--- src/rtl/mannix_sw_ctrl.sv ---
// Software control/status register bank for the mannix FCC and activation units:
// job parameters, go pulses, per-unit busy/done tracking, result capture and irq.
module mannix_sw_ctrl #(
   parameter int DATA_W     = 32,
   parameter int REG_ADDR_W = 6
) (
   input  logic                  clk,
   input  logic                  rst,
   input  logic                  reg_wr_en,
   input  logic                  reg_rd_en,
   input  logic [REG_ADDR_W-1:0] reg_addr,
   input  logic [DATA_W-1:0]     reg_wdata,
   output logic [DATA_W-1:0]     reg_rdata,
   output logic                  reg_rd_valid,
   output logic [DATA_W-1:0]     fc_addrx,
   output logic [DATA_W-1:0]     fc_addry,
   output logic [DATA_W-1:0]     fc_addrb,
   output logic [DATA_W-1:0]     fc_xm,
   output logic [DATA_W-1:0]     fc_ym,
   output logic [DATA_W-1:0]     fc_yn,
   output logic [DATA_W-1:0]     cnn_bn,
   output logic                  fc_go,
   input  logic                  fc_done,
   input  logic [DATA_W-1:0]     fc_addrz,
   output logic [DATA_W-1:0]     activ_addrx,
   output logic [DATA_W-1:0]     activ_xm,
   output logic [DATA_W-1:0]     activ_ym,
   output logic                  activ_go,
   input  logic                  activ_done,
   input  logic [DATA_W-1:0]     activ_addrz,
   input  logic                  pool_busy,
   input  logic                  cnn_busy,
   output logic                  irq
);

   localparam logic [0:0] ST_IDLE = 1'b0;
   localparam logic [0:0] ST_BUSY = 1'b1;

   localparam logic [REG_ADDR_W-1:0] ADDR_CTRL        = REG_ADDR_W'(6'h00);
   localparam logic [REG_ADDR_W-1:0] ADDR_STATUS      = REG_ADDR_W'(6'h01);
   localparam logic [REG_ADDR_W-1:0] ADDR_IRQ_EN      = REG_ADDR_W'(6'h02);
   localparam logic [REG_ADDR_W-1:0] ADDR_FC_ZADDR    = REG_ADDR_W'(6'h03);
   localparam logic [REG_ADDR_W-1:0] ADDR_ACTIV_ZADDR = REG_ADDR_W'(6'h04);
   localparam logic [REG_ADDR_W-1:0] ADDR_FC_FIRST    = REG_ADDR_W'(6'h08);
   localparam logic [REG_ADDR_W-1:0] ADDR_FC_LAST     = REG_ADDR_W'(6'h0E);
   localparam logic [REG_ADDR_W-1:0] ADDR_ACTIV_FIRST = REG_ADDR_W'(6'h10);
   localparam logic [REG_ADDR_W-1:0] ADDR_ACTIV_LAST  = REG_ADDR_W'(6'h12);

   // Sticky vector layout: [0] fc_done [1] activ_done [2] fc_go_err
   // [3] activ_go_err [4] fc_cfg_err [5] activ_cfg_err
   logic [DATA_W-1:0] fc_prm_q    [7];
   logic [DATA_W-1:0] fc_prm_d    [7];
   logic [DATA_W-1:0] activ_prm_q [3];
   logic [DATA_W-1:0] activ_prm_d [3];
   logic [0:0]        fc_state_q, fc_state_d;
   logic [0:0]        activ_state_q, activ_state_d;
   logic              fc_go_q, fc_go_d;
   logic              activ_go_q, activ_go_d;
   logic [DATA_W-1:0] fc_zaddr_q, fc_zaddr_d;
   logic [DATA_W-1:0] activ_zaddr_q, activ_zaddr_d;
   logic [5:0]        sticky_q, sticky_d;
   logic [1:0]        irq_en_q, irq_en_d;
   logic              irq_q, irq_d;
   logic [DATA_W-1:0] rdata_q, rdata_d;
   logic              rd_valid_q;

   logic              fc_busy_s, activ_busy_s;
   logic              wr_ctrl_s, wr_status_s;
   logic              fc_prm_wr_s, activ_prm_wr_s;
   logic              fc_go_req_s, activ_go_req_s;
   logic              fc_done_acc_s, activ_done_acc_s;
   logic [5:0]        sticky_set_s, sticky_clr_s;
   logic [DATA_W-1:0] status_s;

   assign fc_busy_s      = (fc_state_q == ST_BUSY);
   assign activ_busy_s   = (activ_state_q == ST_BUSY);
   assign wr_ctrl_s      = reg_wr_en && (reg_addr == ADDR_CTRL);
   assign wr_status_s    = reg_wr_en && (reg_addr == ADDR_STATUS);
   assign fc_prm_wr_s    = reg_wr_en && (reg_addr >= ADDR_FC_FIRST) && (reg_addr <= ADDR_FC_LAST);
   assign activ_prm_wr_s = reg_wr_en && (reg_addr >= ADDR_ACTIV_FIRST) && (reg_addr <= ADDR_ACTIV_LAST);
   assign fc_go_req_s    = wr_ctrl_s && reg_wdata[0];
   assign activ_go_req_s = wr_ctrl_s && reg_wdata[1];
   // A done coinciding with the go pulse belongs to a previous job and is ignored.
   assign fc_done_acc_s    = fc_busy_s && fc_done && !fc_go_q;
   assign activ_done_acc_s = activ_busy_s && activ_done && !activ_go_q;

   // Per-unit FSMs, go pulses and result address capture.
   always_comb begin
      fc_state_d    = fc_state_q;
      activ_state_d = activ_state_q;
      fc_go_d       = 1'b0;
      activ_go_d    = 1'b0;
      case (fc_state_q)
         ST_IDLE: begin
            if (fc_go_req_s) begin
               fc_state_d = ST_BUSY;
               fc_go_d    = 1'b1;
            end else begin
               fc_state_d = ST_IDLE;
            end
         end
         ST_BUSY: begin
            if (fc_done_acc_s) begin
               fc_state_d = ST_IDLE;
            end else begin
               fc_state_d = ST_BUSY;
            end
         end
         default: fc_state_d = ST_IDLE;
      endcase
      case (activ_state_q)
         ST_IDLE: begin
            if (activ_go_req_s) begin
               activ_state_d = ST_BUSY;
               activ_go_d    = 1'b1;
            end else begin
               activ_state_d = ST_IDLE;
            end
         end
         ST_BUSY: begin
            if (activ_done_acc_s) begin
               activ_state_d = ST_IDLE;
            end else begin
               activ_state_d = ST_BUSY;
            end
         end
         default: activ_state_d = ST_IDLE;
      endcase
      fc_zaddr_d    = fc_done_acc_s ? fc_addrz : fc_zaddr_q;
      activ_zaddr_d = activ_done_acc_s ? activ_addrz : activ_zaddr_q;
   end

   // Parameter writes, accepted only while the owning unit is idle.
   always_comb begin
      fc_prm_d    = fc_prm_q;
      activ_prm_d = activ_prm_q;
      if (fc_prm_wr_s && !fc_busy_s) begin
         fc_prm_d[reg_addr[2:0]] = reg_wdata;
      end else begin
         fc_prm_d = fc_prm_q;
      end
      if (activ_prm_wr_s && !activ_busy_s) begin
         activ_prm_d[reg_addr[1:0]] = reg_wdata;
      end else begin
         activ_prm_d = activ_prm_q;
      end
   end

   // Sticky status bits (set wins over W1C), IRQ enable and interrupt level.
   always_comb begin
      sticky_set_s = {activ_prm_wr_s && activ_busy_s,
                      fc_prm_wr_s && fc_busy_s,
                      activ_go_req_s && activ_busy_s,
                      fc_go_req_s && fc_busy_s,
                      activ_done_acc_s,
                      fc_done_acc_s};
      if (wr_status_s) begin
         sticky_clr_s = {reg_wdata[19], reg_wdata[18], reg_wdata[17],
                         reg_wdata[16], reg_wdata[9], reg_wdata[8]};
      end else begin
         sticky_clr_s = 6'b000000;
      end
      sticky_d = (sticky_q & ~sticky_clr_s) | sticky_set_s;
      if (reg_wr_en && (reg_addr == ADDR_IRQ_EN)) begin
         irq_en_d = reg_wdata[1:0];
      end else begin
         irq_en_d = irq_en_q;
      end
      irq_d = |(sticky_q[1:0] & irq_en_q);
   end

   // Read mux; samples pre-write state so a same-cycle write is not visible.
   always_comb begin
      status_s     = '0;
      status_s[0]  = fc_busy_s;
      status_s[1]  = activ_busy_s;
      status_s[2]  = pool_busy;
      status_s[3]  = cnn_busy;
      status_s[8]  = sticky_q[0];
      status_s[9]  = sticky_q[1];
      status_s[16] = sticky_q[2];
      status_s[17] = sticky_q[3];
      status_s[18] = sticky_q[4];
      status_s[19] = sticky_q[5];
      rdata_d      = '0;
      if (reg_rd_en) begin
         case (reg_addr)
            ADDR_STATUS:        rdata_d = status_s;
            ADDR_IRQ_EN:        rdata_d = {{(DATA_W-2){1'b0}}, irq_en_q};
            ADDR_FC_ZADDR:      rdata_d = fc_zaddr_q;
            ADDR_ACTIV_ZADDR:   rdata_d = activ_zaddr_q;
            REG_ADDR_W'(6'h08): rdata_d = fc_prm_q[0];
            REG_ADDR_W'(6'h09): rdata_d = fc_prm_q[1];
            REG_ADDR_W'(6'h0A): rdata_d = fc_prm_q[2];
            REG_ADDR_W'(6'h0B): rdata_d = fc_prm_q[3];
            REG_ADDR_W'(6'h0C): rdata_d = fc_prm_q[4];
            REG_ADDR_W'(6'h0D): rdata_d = fc_prm_q[5];
            REG_ADDR_W'(6'h0E): rdata_d = fc_prm_q[6];
            REG_ADDR_W'(6'h10): rdata_d = activ_prm_q[0];
            REG_ADDR_W'(6'h11): rdata_d = activ_prm_q[1];
            REG_ADDR_W'(6'h12): rdata_d = activ_prm_q[2];
            default:            rdata_d = '0;
         endcase
      end else begin
         rdata_d = '0;
      end
   end

   // State registers with synchronous reset.
   always_ff @(posedge clk) begin
      if (rst) begin
         for (int i = 0; i < 7; i++) fc_prm_q[i] <= '0;
         for (int i = 0; i < 3; i++) activ_prm_q[i] <= '0;
         fc_state_q    <= ST_IDLE;
         activ_state_q <= ST_IDLE;
         fc_go_q       <= 1'b0;
         activ_go_q    <= 1'b0;
         fc_zaddr_q    <= '0;
         activ_zaddr_q <= '0;
         sticky_q      <= 6'b000000;
         irq_en_q      <= 2'b00;
         irq_q         <= 1'b0;
         rdata_q       <= '0;
         rd_valid_q    <= 1'b0;
      end else begin
         fc_prm_q      <= fc_prm_d;
         activ_prm_q   <= activ_prm_d;
         fc_state_q    <= fc_state_d;
         activ_state_q <= activ_state_d;
         fc_go_q       <= fc_go_d;
         activ_go_q    <= activ_go_d;
         fc_zaddr_q    <= fc_zaddr_d;
         activ_zaddr_q <= activ_zaddr_d;
         sticky_q      <= sticky_d;
         irq_en_q      <= irq_en_d;
         irq_q         <= irq_d;
         rdata_q       <= rdata_d;
         rd_valid_q    <= reg_rd_en;
      end
   end

   assign fc_addrx     = fc_prm_q[0];
   assign fc_addry     = fc_prm_q[1];
   assign fc_addrb     = fc_prm_q[2];
   assign fc_xm        = fc_prm_q[3];
   assign fc_ym        = fc_prm_q[4];
   assign fc_yn        = fc_prm_q[5];
   assign cnn_bn       = fc_prm_q[6];
   assign activ_addrx  = activ_prm_q[0];
   assign activ_xm     = activ_prm_q[1];
   assign activ_ym     = activ_prm_q[2];
   assign fc_go        = fc_go_q;
   assign activ_go     = activ_go_q;
   assign irq          = irq_q;
   assign reg_rdata    = rdata_q;
   assign reg_rd_valid = rd_valid_q;

endmodule
--- config.mk ---
export PLATFORM = asap7
export DESIGN_NAME = mannix_sw_ctrl
export DESIGN_NICKNAME = d
export VERILOG_FILES = /design/src/rtl/mannix_sw_ctrl.sv
export SDC_FILE = /design/constraint.sdc
export NUM_CORES = 1
export LEC_CHECK = 0
export BUFFER_PORTS_ARGS = -buffer_cell BUFx2_ASAP7_75t_R
export CORE_UTILIZATION = 43
export CORNER = BC
export CTS_BUF_LIST = BUFx8_ASAP7_75t_R
export CTS_CLUSTER_SIZE = 8
export DETAILED_ROUTE_END_ITERATION = 6
export GPL_TIMING_DRIVEN = 0
export PLACE_DENSITY = 0.66
export SYNTH_ARGS = -nofsm -noshare
export SYNTH_HDL_FRONTEND = slang
export SYNTH_SLANG_ARGS = --single-unit
--- constraint.sdc ---
# times in ps, capacitances in fF
create_clock -name clk -period 560 [get_ports clk]
set_input_delay 56 -clock clk [delete_from_list [all_inputs] [get_ports clk]]
set_output_delay 56 -clock clk [all_outputs]
set_load 0.5 [all_outputs]
# Word-level counts from Yosys, hierarchy flattened
# Cells that the tools add are included.
# totals
out_inout_bits	356
reg_bits	430
input_bits	110
elab_cells	96
# op_classes
magnitude_cmp	8
mux	14
reduce_logical	30
n_eq_ne	14
bitwise	9
# op_table
cell	n
case mux 32 bit (14 select lines)	1
bitwise mux 224 bit	1
bitwise mux 96 bit	1
demux 32 bit (select 3 bit)	1
demux 32 bit (select 2 bit)	1
two-way mux 32 bit	2
equality test 6 x 4 -> 1 bit, second input constant	7
logical AND 1 bit	21
equality test 6 x 5 -> 1 bit, second input constant	3
equality test 6 x 2 -> 1 bit, second input constant	2
OR reduction 2 bit	4
AND 6 bit	1
equality test 6 x 1 -> 1 bit, second input constant	1
equality test 6 x 3 -> 1 bit, second input constant	1
greater-or-equal comparator 6 x 4 -> 1 bit, second input constant	1
greater-or-equal comparator 6 x 5 -> 1 bit, second input constant	1
<= comparator 6 x 4 -> 1 bit, second input constant	1
<= comparator 6 x 5 -> 1 bit, second input constant	1
logical NOT 6 bit	1
two-way mux 6 bit	1
NOT 6 bit	1
OR 6 bit	1
greater-or-equal comparator 4 bit, second input constant	1
logical NOT 1 bit	4
9 further kinds	15

# Longest topological paths before layout
# logic_depth
word_depth	6
mapped_depth	8
ltp_nobuf	5

# Worst setup path before layout
# No wires, ideal clock.
# synth_timing
kind	input port to flip-flop
startpoint	in reg_addr[3]
endpoint	reg activ_prm_q, in the netlist activ_xm[3]
required_ps	544.8
path_buffers	3
path_stages	8
setup_slack_ps	323.7
arrival_time_ps	221.1
setup_time_ps	15.2
path_cell_list	BUFx3 > OR2x6 > OR5x1 > OR3x1 > BUFx6f > BUFx6f > NAND2x1 > OA211x2
# synth_via
elab_chain_cells	4
elab_cells_between_ends	5
cone_classes	order compare (2); reduce/logical (3)
# synth_lines
item	line_no	text
from (decl)	11	input logic [REG_ADDR_W-1:0] reg_addr,
greater-or-equal comparator 6 x 5 -> 1 bit	80	assign activ_prm_wr_s = reg_wr_en && (reg_addr >= ADDR_ACTIV_FIRST) && (reg_addr <= ADDR_ACTIV_LAST);
logical AND 1 bit	80	
logical AND 1 bit *	80	
logical AND 1 bit *	142	if (activ_prm_wr_s && !activ_busy_s) begin
to (signal assigned)	227	activ_prm_q <= activ_prm_d;
to (decl)	53	logic [DATA_W-1:0] activ_prm_q [3];
# Every way passes the cells marked *; elsewhere a longest branch is shown, timed or not.
# A chain may end at the register's enable or synchronous reset.

# Worst setup path after layout
# layout_timing
startpoint	in reg_addr[0]
endpoint	reg rdata_q[13] (netlist: reg_rdata[13])
# layout_via
elab_chain_cells	2
elab_cells_between_ends	15
cone_classes	eq/ne (14); mux (1)
# layout_lines
item	line_no	text
equality test 6 x 5 -> 1 bit (tied with other cells)	187	case (reg_addr)
case mux 32 bit (14 select lines) *	187	
to (signal assigned)	237	rdata_q <= rdata_d;
to (decl)	64	logic [DATA_W-1:0] rdata_q, rdata_d;
# Marked as above.

==> metrics.md <==
| Metric | Value |
|---|---|
| Status | finished clean |
| Setup crit end kind | flop |
| Final worst slack | 315 ps |
| PwrDens | 6560 nW/µm² |
| Die area | roughly 770 µm² |
| Slew at the pin closest to its max-slew limit | just over 90 ps |
| First-pass GRT wire length | 15.1 mm |
| Post-synth top area cell | DFFHQNx1 |
| Worst Hold Depth | 2 |
| Gr usage total | 0.168 |
| Final min period | between 200 and 250 ps |
| Crit path max fanout | 10 |
| Die Width | 27.8 µm |
| Net switching share of the total power | 0.227 |
| CTS root buf | BUFx8 |
| Max-slew headroom | 0.716 |
| Starting Density | 0.433 |
| Comb pwr share | 0.055 |
| Reg power frac | 0.533 |
| Leakage | around 230 nW |
| FP Rows | 95 |
| CP Data Arrival Time | 298 ps |
| Final Hold Vio Count | 0 |
| Diodes inserted | 0 |
| Dpl hpwl | between 8 and 9 mm |
| Reg2Reg Depth | 8 |
| Clock Tree Buf Depth | 3 |
| Vias | 25200 |
| RePlAce Congestion | 0.653 |
| Worst-Skew Late Latency | 70 ps |
| Final TNS setup | 0 ps |
| Worst Hold Slack | 5.50 ps |
| R2R setup slack | 336 ps |
| DRC violations left | 0 |
| Placed inst area | 326 µm² |
| Share of layout cells above drive strength 1 | 0.441 |
| Post-DR wirelength/cell | 3.83 µm |
| Internal power | ~1.7 mW |
| DRT Wirelength | 11.3 mm |
| Max-slew violation count | 0 |
| Final setup fails | 0 |
| Pwr Total | roughly 2.2 mW |
| Syn Inst Count | about 2200 |
| Maxcap violations | 0 |
| Synthesis-to-layout area growth | 18.0% |
| Number of global-route vias before repair | 21800 |
| Starting DRT DRC Count | 618 |
| I/O Pins | 466 |
| Synth Register Bits | 430 |
| Clock share of power | 0.412 |
| Yosys cell types | 29 |
| Async SR Flop Fraction | 0 |
| Sw Pwr | 501 µW |
| Hold buffers post-CTS | 0 |
| DRT antenna net count | 0 |
| Clock Skew | 5.93 ps |
| Gr ovfl total | 0 |
| Cell Area, Synth | 285 µm² |
| Largest net degree at the start of global routing | 15 |
| RSZ-0062 raised after global routing | false |
| CTS resizes | 0 |
| VDD IR-drop max | 2.37 mV |
| Register area share after synthesis | 0.439 |
| Syn Nets | 2290 |
| Hold Crit Class | input pin to flop |
| Ys Warns | 1 |
| Input/output buffers | 460 |
| Vias per cell | 8.57 |
| Crit Path Category | input pin to flop |
| TritonRoute pass-1 iters | 4 |
| Post-CTS setup buffers | 0 |
| Prevailing post-synth register cell | DFFHQNx1 |
| CTS tree | done |
| CP Data Required Time | 614 ps |
| Final Cycle Share | 0.437 |
| Synth top area share | 0.439 |
| Fmax | 4090 MHz |
| Die height | 27.8 µm |
| Critical path startpoint category | input pin |
| Clk sink count | 430 |
| Design area | 337 µm² |
| Core Area | 659 µm² |
| Mean Syn Cell Area | 0.131 µm² |
| Synth area leaders | DFFHQNx1 (44%), OA211x2 (11%), NAND2x1 (9.1%), OA22x2 (7.6%), INVx1 (5.7%) |
| Pre-CTS setup slack | 257 ps |
| H-tree levels | 2 |
| CTS buffer count | just under 60 |
| Clk pin slew, worst setup/hold paths | 10 ps |
| Nets | 2811 |
==> per-stage QoR <==
stage | cells | utilization
finish | 2940 | 0.511
floorplan | 2180 | -
detailed placement | 2878 | 0.494
global route | 2940 | 0.511
global placement | 2878 | 0.494
CTS | 2940 | 0.511
==> power by group through the flow <==
stage	logic, mW	registers, mW	clock network, mW
2_1_floorplan	0.0655	1.21	0
3_3_place_gp	0.118	1.21	0
3_5_place_dp	0.118	1.21	0
4_1_cts	0.119	1.18	0.902
6_report	0.122	1.18	0.911
5_1_grt	0.124	1.18	0.939
==> logic make-up (layout without fill, tap and decap cells) <==
kind of cell | after synthesis | after routing | synth area share
compound gates | 620 | 620 | 0.270
buf+inv | 558 | 1080 | 0.111
simple gates | 571 | 571 | 0.179
flops | 430 | 430 | 0.439
fa+ha+maj | 1 | 1 | 0.000460
==> layout make-up <==
type                       count  area [µm²]
buffer                       186        15.5
timing repair buffer         460        33.5
tap                          238        6.94
inverter                     372        16.3
multi-input combinational   1192         128
sequential                   430         125
clock buffer                  62        10.8
fill                        3578         323
==> cell usage in the layout (no fill, tap or decap), drive strengths merged <==
cell	n
AND5	3
OA22	148
MAJ	1
OAI21	128
OA211	280
OAI22	1
DFFHQN	430
AOI21	37
OR5	8
OR4	8
NOR2	5
AO21	9
OR3	161
OR2	36
NAND2	296
INV	372
AND4	38
AO221	1
OA21	1
NOR3	1
OA33	11
BUF	708
AND3	12
AND2	3
OA222	4
==> worst paths after layout <==
check,startpoint,end
worst max-delay path,reg_addr[0],reg_rdata[13]
worst min register to register,sticky_q[3],sticky_q[3]
worst min-delay path,reg_rd_en,reg_rd_valid
worst max register to register,fc_busy_s,fc_xm[7]
==> cell usage after synthesis, types with 4 or more instances <==
master and number:
AND3x1 12, AND4x1 38, AO21x1 9, AOI21x1 37, BUFx2 142, BUFx3 28
BUFx6f 13, DFFHQNx1 430, INVx1 372, NAND2x1 296, NOR2x1 5, OA211x2 280
OA222x2 4, OA22x2 148, OA33x2 11, OAI21x1 128, OR2x2 34, OR3x1 161
OR4x1 8, OR5x1 8
==> critical path: stages <==
cell	delay [ps]
BUFx2	16
BUFx3	22
OR2x2	25
OR4x1	62
BUFx2	42
OA22x2	30
AND4x1	21
AOI21x1	13
==> layer usage <==
metal  wire length [µm]  up-vias  GRT usage
M3                 5070     2534      0.324
M1                    -     8419          -
M4                 1820      500     0.0721
M5                  530        6     0.0461
M6                    3        0          0
M7                    0        -          0
M2                 3840    13700      0.383
Note: power is estimated with default switching activity, not from simulation.
